### config.mk
export PLATFORM = ihp-sg13g2
export DESIGN_NAME = alu_pipe
export DESIGN_NICKNAME = d
export VERILOG_FILES = /design/src/rtl/alu_pkg.sv /design/src/rtl/alu_mul_seq.sv /design/src/rtl/alu_pipe.sv
export SDC_FILE = /design/constraint.sdc
export NUM_CORES = 1
export LEC_CHECK = 0
export BUFFER_PORTS_ARGS = -buffer_cell sg13g2_buf_2
export CAP_MARGIN = 20
export CORE_MARGIN = 20
export CORE_UTILIZATION = 66
export CTS_CLUSTER_DIAMETER = 30
export DETAILED_ROUTE_END_ITERATION = 10
export PLACE_DENSITY = 0.88
export RECOVER_POWER = 100
export REMOVE_ABC_BUFFERS = 1
export SKIP_LAST_GASP = 1
export SLEW_MARGIN = 10
export SYNTH_ARGS = -nofsm -noshare
export SYNTH_HDL_FRONTEND = slang
export SYNTH_SLANG_ARGS = --single-unit
### constraint.sdc
create_clock -name clock -period 5.05 [get_ports clock]
set_input_delay 1.01 -clock clock [delete_from_list [all_inputs] [get_ports clock]]
set_output_delay 1.01 -clock clock [all_outputs]
set_load 0.02 [all_outputs]
### src/rtl/alu_pkg.sv
// alu_pkg: opcodes, FSM states and the single-cycle ALU function shared by alu_pipe
package alu_pkg;
    localparam int MAX_W = 32;
    localparam logic [3:0] OP_ADD = 4'b0000, OP_SUB = 4'b0001, OP_MUL = 4'b0010, OP_SLT = 4'b0011,
        OP_AND = 4'b1000, OP_OR = 4'b1001, OP_XOR = 4'b1010, OP_NOT = 4'b1011,
        OP_SRL = 4'b1100, OP_SLL = 4'b1101, OP_ROR = 4'b1110, OP_ROL = 4'b1111;
    typedef enum logic {ST_IDLE, ST_MUL} state_t;
    typedef struct packed {
        logic [MAX_W-1:0] res;
        logic             carry;
        logic             ovf;
        logic             ill;
    } alu_res_t;

    function automatic logic bit_at(input logic [MAX_W:0] x, input int n);
        logic [MAX_W:0] t;
        t = x >> n;
        return t[0];
    endfunction

    // Operands arrive zero-extended to MAX_W; w is the live datapath width.
    function automatic alu_res_t alu_op(input int w, input logic [3:0] op,
                                        input logic [MAX_W-1:0] a, input logic [MAX_W-1:0] b);
        logic [MAX_W-1:0] mask;
        logic [MAX_W:0]   sum, dif;
        logic             sa, sb, rs;
        alu_res_t         r;
        mask = {MAX_W{1'b1}} >> (MAX_W - w);
        sa = bit_at({1'b0, a}, w - 1);
        sb = bit_at({1'b0, b}, w - 1);
        sum = {1'b0, a} + {1'b0, b};
        dif = {1'b0, a} - {1'b0, b};
        r = '0;
        case (op)
            OP_ADD: begin r.res = sum[MAX_W-1:0]; r.carry = bit_at(sum, w); end
            OP_SUB: begin r.res = dif[MAX_W-1:0]; r.carry = a < b; end
            OP_MUL: r.ill = 1'b0;
            OP_SLT: r.res = MAX_W'((sa != sb) ? sa : (a < b));
            OP_AND: r.res = a & b;
            OP_OR:  r.res = a | b;
            OP_XOR: r.res = a ^ b;
            OP_NOT: r.res = ~a;
            OP_SRL: begin r.res = a >> 1; r.carry = a[0]; end
            OP_SLL: begin r.res = a << 1; r.carry = sa; end
            OP_ROR: begin r.res = (a >> 1) | (MAX_W'(a[0]) << (w - 1)); r.carry = a[0]; end
            OP_ROL: begin r.res = (a << 1) | MAX_W'(sa); r.carry = sa; end
            default: r.ill = 1'b1;
        endcase
        r.res = r.res & mask;
        rs = bit_at({1'b0, r.res}, w - 1);
        r.ovf = (op == OP_ADD && sa == sb && rs != sa) || (op == OP_SUB && sa != sb && rs != sa);
        return r;
    endfunction
endpackage

### src/rtl/alu_mul_seq.sv
// alu_mul_seq: WIDTH-step shift-add multiplier producing a 2*WIDTH-bit product
module alu_mul_seq #(
    parameter int WIDTH = 8,
    parameter int CNT_W = $clog2(WIDTH + 1)
) (
    input  logic               clock,
    input  logic               reset,
    input  logic               start,
    input  logic [WIDTH-1:0]   a,
    input  logic [WIDTH-1:0]   b,
    output logic               done,
    output logic [2*WIDTH-1:0] product
);
    logic               run;
    logic [CNT_W-1:0]   cnt;
    logic [2*WIDTH-1:0] mcand;
    logic [WIDTH-1:0]   mplier;

    assign done = run && cnt == CNT_W'(WIDTH);

    always_ff @(posedge clock) begin
        if (reset) begin
            run <= 1'b0;
            cnt <= '0;
            mcand <= '0;
            mplier <= '0;
            product <= '0;
        end else if (start) begin
            run <= 1'b1;
            cnt <= '0;
            mcand <= {{WIDTH{1'b0}}, a};
            mplier <= b;
            product <= '0;
        end else if (done) begin
            run <= 1'b0;
        end else if (run) begin
            product <= mplier[0] ? product + mcand : product;
            mcand <= mcand << 1;
            mplier <= mplier >> 1;
            cnt <= cnt + CNT_W'(1);
        end
    end
endmodule

### src/rtl/alu_pipe.sv
// alu_pipe: handshaked WIDTH-bit ALU with status flags and an iterative shift-add multiply
module alu_pipe
    import alu_pkg::*;
#(
    parameter int WIDTH = 8,
    parameter int CNT_W = $clog2(WIDTH + 1)
) (
    input  logic             clock,
    input  logic             reset,
    input  logic             in_valid,
    output logic             in_ready,
    input  logic [WIDTH-1:0] A,
    input  logic [WIDTH-1:0] B,
    input  logic [3:0]       control,
    output logic             out_valid,
    input  logic             out_ready,
    output logic [WIDTH-1:0] out,
    output logic             flag_zero,
    output logic             flag_carry,
    output logic             flag_negative,
    output logic             flag_overflow,
    output logic             illegal
);
    state_t             state, state_n;
    alu_res_t           r;
    logic               accept, is_mul, load, mul_done, unused_res;
    logic [2*WIDTH-1:0] product;
    logic [WIDTH-1:0]   res;
    logic               carry, ovf, ill;

    assign in_ready = state == ST_IDLE && (!out_valid || out_ready);
    assign accept = in_valid && in_ready;
    assign is_mul = control == OP_MUL;
    assign load = (accept && !is_mul) || (state == ST_MUL && mul_done);
    assign r = alu_op(WIDTH, control, MAX_W'(A), MAX_W'(B));
    assign unused_res = ^r.res;

    alu_mul_seq #(.WIDTH(WIDTH), .CNT_W(CNT_W)) u_mul (
        .clock(clock),
        .reset(reset),
        .start(accept && is_mul),
        .a(A),
        .b(B),
        .done(mul_done),
        .product(product)
    );

    // While multiplying, control may already carry the next opcode, so the flags come from the product.
    always_comb begin
        state_n = (state == ST_IDLE) ? ((accept && is_mul) ? ST_MUL : ST_IDLE)
                                     : (mul_done ? ST_IDLE : ST_MUL);
        res = (state == ST_MUL) ? product[WIDTH-1:0] : r.res[WIDTH-1:0];
        carry = (state == ST_MUL) ? |product[2*WIDTH-1:WIDTH] : r.carry;
        ovf = (state == ST_MUL) ? 1'b0 : r.ovf;
        ill = (state == ST_MUL) ? 1'b0 : r.ill;
    end

    always_ff @(posedge clock) begin
        if (reset) begin
            state <= ST_IDLE;
            out_valid <= 1'b0;
            out <= '0;
            flag_zero <= 1'b0;
            flag_carry <= 1'b0;
            flag_negative <= 1'b0;
            flag_overflow <= 1'b0;
            illegal <= 1'b0;
        end else begin
            state <= state_n;
            if (load) begin
                out_valid <= 1'b1;
                out <= res;
                flag_zero <= res == '0;
                flag_carry <= carry;
                flag_negative <= res[WIDTH-1];
                flag_overflow <= ovf;
                illegal <= ill;
            end else if (out_ready) begin
                out_valid <= 1'b0;
            end
        end
    end
endmodule

==> results.md, run 1 <==
- Syn Inst Count: 673
- Period Utilization, post-route: 52.30%
- Worst Hold Class: reg2reg
- Post-CTS setup buffers: 0
- Post-route ant nets: 0
- Achievable Freq: 0.3787 GHz
- # diodes: 0
- Largest net degree at the start of global routing: 17
- CTS tree: built
- # rows: 29
- Root Driver: buf_4
- Minimum clock period: 2.641 ns
- RR Startpoint: u_mul.product[4]
- Worst setup path endpoint: flag_overflow
- Top-count cell post-synth: nor2_1
- Dpl cell area: 9192 µm²
- Via/cell ratio: 6.478
- Pwr per Cell Area: 120.6 nW/µm²
- Worst Setup End Kind: flop
- Status: finished with violations
- Die Area: 23670 µm²
- Synthesis Warnings: 1
- Slew HR: 83.14%
- Max-fanout violation count: 1
- R2r setup slk: 3.02 ns
- Violated checks: fanout limit
- Mean Syn Cell Area: 12.71 µm²
- Post-Syn Area: 8553 µm²
- Metal2 WL: 9.327 mm
- Metal4 WL: 1.512 mm
- Worst slew pin tran: 0.4227 ns
- Io pins: 39
- Setup TNS Final: 0 ns
- Fin nets: 802
- Max_cap viols: 0
- N_taps: 0
- Post-route cell area: 9573 µm²
- GP Congestion: 0.5244
- Starting density of the core: 68.88%
- DR WL/cell: 23.15 µm
- Crit path from: A[2]
- Most used DFF post-synth: dfrbpq_1
- Clock Pin Slew Worst Setup and Hold Paths: 0.03 ns
- Vias in the first global route: 4755
- Post-DP HPWL: 13.90 mm
- Initial drt markers: 441
- Initial antenna violation count: 0
- Final setup viols: 0
- Worst Skew: 0.006708 ns
- Die Ht: 153.8 µm
- # DRC: 0
- Total GRT Usage: 10.53%
- Netlist cell types: 34
- CTS Hold Bufs: 0
- First-pass DRT Iterations: 5
- Seq/Total Area, Yosys: 33.79%
- # resized after CTS: 0
- Max FO, Critical Path: 8
- Final Hold Fails: 0
- CP Class: in2reg
- Leakage: 223.7 nW
- First-pass GRT wire length: 29.23 mm
- H-tree level count: 4
- Drt total wl: 18.08 mm
- Area contributors post-synth: dfrbpq_1 (34%), a21oi_1 (8.5%), nor2_1 (8.3%), nand2_1 (7.6%), o21ai_1 (5.1%)
- Share of layout cells above drive strength 1: 5.378%
- CP arrival: 2.86 ns
- WL Metal3: 7.127 mm
- Chip Width: 153.8 µm
- RSZ-0062 raised after global routing: false
- Max clock buf depth: 2
- Clock latency at the later pin of the worst-skew pair: 0.33 ns
- Maximum VDD drop: 2.310 mV
- Seq cells post-synth: 59
- Vias: 5059
- Startpoint types: primary input
- RR Endpoint: u_mul.product[14]
- Reg2reg path depth: 10
- CTS Buf Count: 17
- Sink Count: 59
- Area of the core: 12420 µm²
- Post-synth top area cell: dfrbpq_1
- Worst EP required: 5.27 ns
- # fillers: 570
- # port buffers: 38
- Grt ovf: 0
- Commonest cells in the netlist: nor2_1 (98), nand2_1 (90), a21oi_1 (80)
- Slew Limit Fails: 0
- Top-area cell type share of the netlist area: 33.79%
- Area growth from synthesis to layout: 11.92%
## layout make-up
class	count	area (µm²)	area share [%]
Sequential cell	59	2890	30.19
Clock inverter	5	27.22	0.2843
Inverter	21	116.1	1.213
Tie cell	59	428.2	4.473
Timing Repair Buffer	86	660.4	6.899
Clock buffer	17	391.9	4.094
Multi-Input combinational cell	534	5059	52.84
## power by group
group	switching, mW	internal (mW)
Clock	0.140	0.241
Combinational	0.0818	0.0444
Sequential	0.00364	0.643
## registers in the layout, indices dropped and copies added, names as in the netlist
signal,cells
u_mul.cnt,4
u_mul.run,1
u_mul.mplier,8
illegal,1
out_valid,1
u_mul.product,16
u_mul.mcand,16
state,1
flag_overflow,1
out,8
flag_zero,1
flag_carry,1
## kinds of logic after synthesis
group                  count (synthesis)  synth area share (%)
multiplexers                           8                 1.697
buffers and inverters                 79                 6.916
AND/OR/NAND/NOR                      319                 31.12
other                                  1               0.08486
AO/OA/AOI/OAI                        168                 19.77
XOR/XNOR                              39                 6.619
flip-flops                            59                 33.79
## worst max-delay path: stages
cell and delay (ns):
buf_1 0.06, buf_1 0.17, inv_1 0.11, a221oi_1 0.20
a21o_2 0.16, o21ai_1 0.09, a221oi_1 0.29, nor2_1 0.10
mux2_1 0.14, a221oi_1 0.22, mux2_1 0.21, a21o_1 0.10
## worst min-delay path by stage
stage,cells past startpoint,startpoint,slack [ns],to
after detailed placement,2,out[0],0.29,out[0]
after CTS,2,out[0],0.30,out[0]
after floorplan,2,u_mul.mplier[7],0.28,u_mul.mplier[7]
final,2,out[0],0.29,out[0]
after global routing,2,out[0],0.31,out[0]
after global placement,2,flag_zero,0.29,flag_zero
## per-layer routing
layer | global-route usage, % | vias up | part of all wire [%]
Metal5 | 0 | - | 0.61
Metal4 | 0.1355 | 15 | 8.4
Metal3 | 14.83 | 290 | 39
Metal2 | 28.91 | 2275 | 52
Metal1 | - | 2479 | -
## cells in the final DEF (no fill, tap or decap)
cell	instances
nor2_1	98
nand2_1	90
a21oi_1	81
buf_1	66
dfrbpq_1	59
tiehi	59
o21ai_1	48
inv_1	25
xnor2_1	24
nand3_1	21
buf_2	20
and2_1	19
or2_1	18
a221oi_1	18
nor3_1	17
buf_8	16
xor2_1	15
nand2b_1	13
nand4_1	11
a21o_1	10
a22oi_1	9
and3_1	9
nor2b_1	8
mux2_1	8
nor4_1	5
or3_1	4
nand3b_1	3
a21o_2	2
inv_2	1
nor2b_2	1
or4_1	1
nor4_2	1
buf_4	1
## through the flow
step	util (%)	hold slack, ns	setup slack [ns]	total power, mW	instances
3_5_place_dp	74.02	0.2876	2.145	0.7765	759
6_report	77.09	0.2942	2.409	1.154	781
2_1_floorplan	-	0.2793	2.279	0.7271	673
3_3_place_gp	74.02	0.2871	2.235	0.7726	759
4_1_cts	77.40	0.2975	2.485	1.160	781
5_1_grt	77.09	0.3128	2.353	1.193	781
Note: power is estimated with default switching activity, not from simulation.
==> run 2, diff against run 1 <==
--- a/config.mk
+++ b/config.mk
@@ -8,10 +8,10 @@
 export BUFFER_PORTS_ARGS = -buffer_cell sg13g2_buf_2
 export CAP_MARGIN = 20
 export CORE_MARGIN = 20
-export CORE_UTILIZATION = 66
+export CORE_UTILIZATION = 62
 export CTS_CLUSTER_DIAMETER = 30
 export DETAILED_ROUTE_END_ITERATION = 10
-export PLACE_DENSITY = 0.88
+export PLACE_DENSITY = 0.83
 export RECOVER_POWER = 100
 export REMOVE_ABC_BUFFERS = 1
 export SKIP_LAST_GASP = 1
==> constraint.sdc (replaced) <==
create_clock -name clock -period 2.5 [get_ports clock]
set_input_delay 0.5 -clock clock [delete_from_list [all_inputs] [get_ports clock]]
set_output_delay 0.5 -clock clock [all_outputs]
set_load 0.02 [all_outputs]
==> results.md, run 2 (same netlist as run 1, synthesis figures left out) <==
- # rows: 30
- RSZ-0062 raised after global routing: false
- Worst Setup End Kind: flop
- Final core utilization: 72.19%
- First-pass DRT Iterations: 5
- Area of the core: 13280 µm²
- Post-CTS setup buffers: 0
- Max-fanout violation count: 1
- Worst slew pin tran: 0.3949 ns
- Setup TNS Final: 0 ns
- CP Class: reg2reg
- Crit path top cell by count: and3_1
- Fin nets: 806
- Maximum VDD drop: 9.951 mV
- Worst EP required: 2.71 ns
- Final worst slack: 0.3456 ns
- Post-DP HPWL: 14.37 mm
- # DRC: 0
- Initial antenna violation count: 0
- Sink Count: 59
- Placement Setup Slack: 0.1909 ns
- DR WL/cell: 23.34 µm
- RR Startpoint: u_mul.mcand[4]
- CP arrival: 2.36 ns
- WP buf/inv: 1
- CP max-delay cell: nand4_1
- Pwr per Cell Area: 243.2 nW/µm²
- Slew Limit Fails: 0
- Largest regs: u_mul.mcand (16), u_mul.product (16)
- Initial drt markers: 374
- Tot Pwr: 2.332 mW
- CP top delay family: simple AND/OR/NAND/NOR gates
- Max clock buf depth: 2
- Max_cap viols: 0
- H-tree level count: 4
- Minimum clock period: 2.154 ns
- First-pass GRT wire length: 29.12 mm
- Worst Hold Class: reg2reg
- Via/cell ratio: 6.358
- Status: finished with violations
- Violated checks: fanout limit
- Total GRT Usage: 10.20%
- Clock Pin Slew Worst Setup and Hold Paths: 0.03 ns
- # diodes: 0
- Vias: 4991
- Post-route ant nets: 0
- # resized after CTS: 0
- CTS tree: built
- Final Hold Fails: 0
- Period Utilization, post-route: 86.18%
- Io pins: 39
- Share of layout cells above drive strength 1: 5.096%
- Commonest non-fill, non-tap cell in the layout: nor2_1
- Max incr delay on CP: 0.28 ns
- Drt total wl: 18.32 mm
- CP Cell Sequence: buf_1 > nor2_1 > nor2_1 > and3_1 > nand4_1 > and3_1 > nor4_1 > o21ai_1 > and3_1 > o21ai_1 > mux2_1
- Slew HR: 84.25%
- Leakage: 269.0 nW
- CTS Hold Bufs: 0
- Starting density of the core: 64.40%
- Max FO, Critical Path: 6
- Clock latency at the later pin of the worst-skew pair: 0.33 ns
- GP Congestion: 0.5748
- Area growth from synthesis to layout: 12.09%
- Startpoint types: flop
- N_taps: 0
- Root Driver: buf_4
- Crit path from: u_mul.mcand[4]
- Vias in the first global route: 4718
- CTS Buf Count: 17
- Achievable Freq: 0.4642 GHz
- Commonest non-fill, non-tap cells in the layout: nor2_1 (98), nand2_1 (90), a21oi_1 (81)
- Chip Width: 157.5 µm
- Die Ht: 157.5 µm
- # port buffers: 38
- Worst Skew: 0.006230 ns
- Die Area: 24790 µm²
- Largest net degree at the start of global routing: 17
- Grt ovf: 0
- Final setup viols: 0
- Worst hold start: flag_zero
-- run 2: cell count changes in the layout (fill, tap and decap cells not counted) --
cell | previous run | this run
nor4_2 | 1 | 0
nor2b_2 | 1 | 0
buf_1 | 66 | 70
nor4_1 | 5 | 6
nor2b_1 | 8 | 9
-- run 2: through the flow --
| step | instances | cell area [µm²] | hold slack, ns |
|---|---|---|---|
| 6_report | 785 | 9587 | 0.2987 |
| 3_5_place_dp | 763 | 9221 | 0.2880 |
| 2_1_floorplan | 673 | 8499 | 0.2793 |
| 3_3_place_gp | 763 | 9221 | 0.2760 |
| 4_1_cts | 785 | 9640 | 0.2967 |
| 5_1_grt | 785 | 9587 | 0.3101 |
-- run 2: cell type report --
type / count / area [µm²]
Clock buffer: 17 / 391.9
Timing Repair Buffer: 90 / 689.5
Tie cell: 59 / 428.2
Inverter: 21 / 116.1
Sequential cell: 59 / 2890
Clock inverter: 5 / 27.22
Fill cell: 668 / 3694
Multi-Input combinational cell: 534 / 5044
-- run 2: report_power, final --
| part | internal, mW | switching, mW |
|---|---|---|
| sequential | 1.30 | 0.00755 |
| clock | 0.487 | 0.284 |
| combinational | 0.0902 | 0.164 |
-- run 2: layer usage --
layer	up-vias	global-route usage (%)	wire length (µm)
Metal1	2484	-	-
Metal2	2239	26.80	9463
Metal3	260	14.97	7469
Metal4	8	0.4873	1318
Metal5	-	0	72
-- run 2: final timing paths --
kind                       endpoint  slack (ns)  depth (start not counted)
setup / recovery  u_mul.product[14]        0.35                         11
setup reg to reg  u_mul.product[14]        0.35                         11
hold / removal            flag_zero        0.30                          2
hold reg to reg           flag_zero        0.30                          2
-- run 2: worst register-to-register path, stage delays in order (launching register included) --
cell      delay (ns)
dfrbpq_1        0.24
buf_1           0.16
nor2_1          0.06
nor2_1          0.11
and3_1          0.17
nand4_1         0.28
and3_1          0.17
nor4_1          0.28
o21ai_1         0.18
and3_1          0.12
o21ai_1         0.11
mux2_1          0.18
==> run 3, diff against run 2 <==
--- a/config.mk
+++ b/config.mk
@@ -5,17 +5,19 @@
 export SDC_FILE = /design/constraint.sdc
 export NUM_CORES = 1
 export LEC_CHECK = 0
+export ABC_AREA = 1
 export BUFFER_PORTS_ARGS = -buffer_cell sg13g2_buf_2
 export CAP_MARGIN = 20
 export CORE_MARGIN = 20
-export CORE_UTILIZATION = 62
+export CORE_UTILIZATION = 61
 export CTS_CLUSTER_DIAMETER = 30
 export DETAILED_ROUTE_END_ITERATION = 10
+export HOLD_SLACK_MARGIN = 0.02
 export PLACE_DENSITY = 0.83
 export RECOVER_POWER = 100
 export REMOVE_ABC_BUFFERS = 1
 export SKIP_LAST_GASP = 1
-export SLEW_MARGIN = 10
+export SLEW_MARGIN = 20
 export SYNTH_ARGS = -nofsm -noshare
 export SYNTH_HDL_FRONTEND = slang
 export SYNTH_SLANG_ARGS = --single-unit
==> results.md, run 3 <==
- Area growth from synthesis to layout: 15.13%
- Drt total wl: 16.09 mm
- CTS tree: built
- Worst EP required: 2.71 ns
- # rows: 28
- Post-synth top area cell: dfrbpq_1
- Die Area: 22780 µm²
- Clock power share: 32.9%
- Largest net degree at the start of global routing: 17
- Initial drt markers: 314
- Minimum clock period: 2.158 ns
- Area contributors post-synth: dfrbpq_1 (39%), o21ai_1 (9.7%), nand2_1 (9.6%), a21oi_1 (8.1%), inv_1 (5.4%)
- Slew Limit Fails: 0
- RSZ-0062 raised after global routing: false
- Most used DFF post-synth: dfrbpq_1
- Worst slew pin tran: 0.5277 ns
- Violated checks: fanout limit
- Largest regs: u_mul.mcand (16), u_mul.product (16)
- Grt ovf: 0
- Crit path from: A[1]
- Main combinational cell family by area after synthesis: simple AND/OR/NAND/NOR gates
- Post-route ant nets: 0
- # diodes: 0
- Vias: 4478
- Tot Pwr: 2.317 mW
- # DRC: 0
- Period Utilization, post-route: 86.30%
- # resized after CTS: 0
- Sink Count: 59
- CP Class: in2reg
- Share of layout cells above drive strength 1: 7.735%
- Maximum VDD drop: 3.961 mV
- Initial antenna violation count: 0
- Post-Syn Area: 7506 µm²
- # fillers: 596
- Worst setup path endpoint: flag_zero
- Seq cells post-synth: 59
- First-pass GRT wire length: 26.32 mm
- Syn Inst Count: 603
- Area of the core: 11680 µm²
- CTS Hold Bufs: 0
- Max clock buf depth: 2
- Slew HR: 78.95%
- Switching Share: 19.11%
- R2r setup slk: 0.46 ns
- Startpoint types: primary input
- Starting density of the core: 64.24%
- CP arrival: 2.36 ns
- Top-area cell type share of the netlist area: 38.51%
- Worst Skew: 0.003527 ns
- Clock latency at the later pin of the worst-skew pair: 0.33 ns
- Commonest cells in the netlist: nand2_1 (99), o21ai_1 (80), inv_1 (74)
- Leakage: 226.5 nW
- RR Endpoint: u_mul.product[14]
- Netlist cell types: 29
- Seq/Total Area, Yosys: 38.51%
- H-tree level count: 4
- Post-DP HPWL: 12.75 mm
- GP Congestion: 0.5210
- Commonest non-fill, non-tap cell in the layout: nand2_1
- Worst Setup End Kind: flop
- Post-CTS setup buffers: 0
- Post-synthesis mux area share: 0%
- Final setup viols: 0
- Max_cap viols: 0
- Compound-Gate Fraction of Synth Area: 21.12%
- Total GRT Usage: 10.25%
- Achievable Freq: 0.4635 GHz
- Sw Pwr: 0.4428 mW
- Chip Width: 150.9 µm
- Fin nets: 745
- Internal power: 1.874 mW
- Top-count cell post-synth: nand2_1
- Via/cell ratio: 6.185
- Logic pwr share: 9.9%
- Mean Syn Cell Area: 12.45 µm²
- Io pins: 39
- RR Startpoint: u_mul.mcand[0]
- Root Driver: buf_4
- First-pass DRT Iterations: 5
- Final Hold Fails: 0
- XOR/XNOR share of the synthesized area: 3.288%
- Max FO, Critical Path: 4
- DR WL/cell: 22.22 µm
- # port buffers: 38
- Setup TNS Final: 0 ns
- N_taps: 0
- Clock Pin Slew Worst Setup and Hold Paths: 0.03 ns
- Sequential power share: 57.2%
- Max-fanout violation count: 1
- Vias in the first global route: 4330
- Synthesis Warnings: 1
- Commonest non-fill, non-tap cells in the layout: nand2_1 (110), o21ai_1 (80), inv_1 (79)
- Die Ht: 150.9 µm
- Simple-Gate Fraction of Synth Area: 29.25%
- Reg2reg path depth: 20
- Pwr per Cell Area: 268.1 nW/µm²
- Status: finished with violations
- Worst Hold Class: reg2reg
- CTS Buf Count: 17
-- run 3: cell types whose count changed after synthesis, moves of 17 or more --
cell and delta:
buf_1 -24, inv_1 +54, nand2_2 +21, nor2_1 -55
o21ai_1 +32, or2_1 -17
-- run 3: metrics by stage --
| stage | setup WS (ns) | cell area, µm² | hold slack [ns] | std cells | utilization, % |
|---|---|---|---|---|---|
| after floorplan | 0.2893 | 7760 | 0.2749 | 638 | - |
| after global placement | 0.3715 | 8294 | 0.2864 | 702 | 70.98 |
| after detailed placement | 0.2235 | 8294 | 0.2979 | 702 | 70.98 |
| after CTS | 0.5693 | 8713 | 0.3067 | 724 | 74.57 |
| after global routing | 0.1817 | 8642 | 0.3129 | 724 | 73.96 |
| final | 0.3425 | 8642 | 0.3092 | 724 | 73.96 |
-- run 3: per-layer routing --
metal / wire (µm) / global-route usage (%) / vias to the layer above
Metal1: - / - / 2225
Metal2: 8293 / 27.38 / 2001
Metal3: 6529 / 14.90 / 238
Metal4: 1189 / 0.2055 / 14
Metal5: 78 / 0 / -
-- run 3: how the worst min path moves through the flow --
| stage | startpoint | endpoint | slack, ns | cells after the start |
|---|---|---|---|---|
| after floorplan | u_mul.mcand[15] | u_mul.mcand[15] | 0.27 | 2 |
| final | u_mul.mcand[15] | u_mul.mcand[15] | 0.31 | 2 |
| after CTS | reset | u_mul.mplier[7] | 0.31 | 2 |
| after global routing | reset | u_mul.mplier[7] | 0.31 | 2 |
| after detailed placement | u_mul.mcand[15] | u_mul.mcand[15] | 0.30 | 2 |
| after global placement | u_mul.mcand[15] | u_mul.mcand[15] | 0.29 | 2 |
-- run 3: logic make-up after synthesis --
kind of cell / Yosys count
other: 1
xor gates and xnor gates: 17
and+or+nand+nor: 261
DFF: 59
AOI/OAI and AO/OA: 167
buffers and inverters: 98
-- run 3: power by group through the flow --
stage / registers (mW) / clock network, mW / logic (mW)
after CTS: 1.33 / 0.779 / 0.229
after global routing: 1.33 / 0.822 / 0.255
after floorplan: 1.35 / 0 / 0.136
after global placement: 1.34 / 0 / 0.221
after detailed placement: 1.34 / 0 / 0.227
final: 1.33 / 0.763 / 0.228
-- run 3: final cells by class --
type / count / area [µm²] / area share (%)
multi-input cells: 445 / 3988 / 46.15
flip-flops and latches: 59 / 2890 / 33.45
inverters: 75 / 413.7 / 4.787
tie cells: 59 / 428.2 / 4.955
clock buffers: 17 / 391.9 / 4.535
repair buffers: 64 / 502.6 / 5.816
clock inverters: 5 / 27.22 / 0.3149
-- run 3: worst max-delay path, cell delays in order --
cell	delay, ns
buf_1	0.10
nand2_1	0.11
nand2_1	0.11
inv_1	0.08
nand2b_1	0.11
nand2_1	0.07
nand2_2	0.06
nand2_1	0.04
nand2_1	0.11
nand2_2	0.06
nand2_2	0.06
nand2_1	0.05
nand2_1	0.11
nand2_2	0.05
nand2b_1	0.08
o21ai_1	0.09
xnor2_1	0.10
a21oi_1	0.13
nand2_2	0.08
o21ai_1	0.12
nand2_1	0.09
a21oi_2	0.06
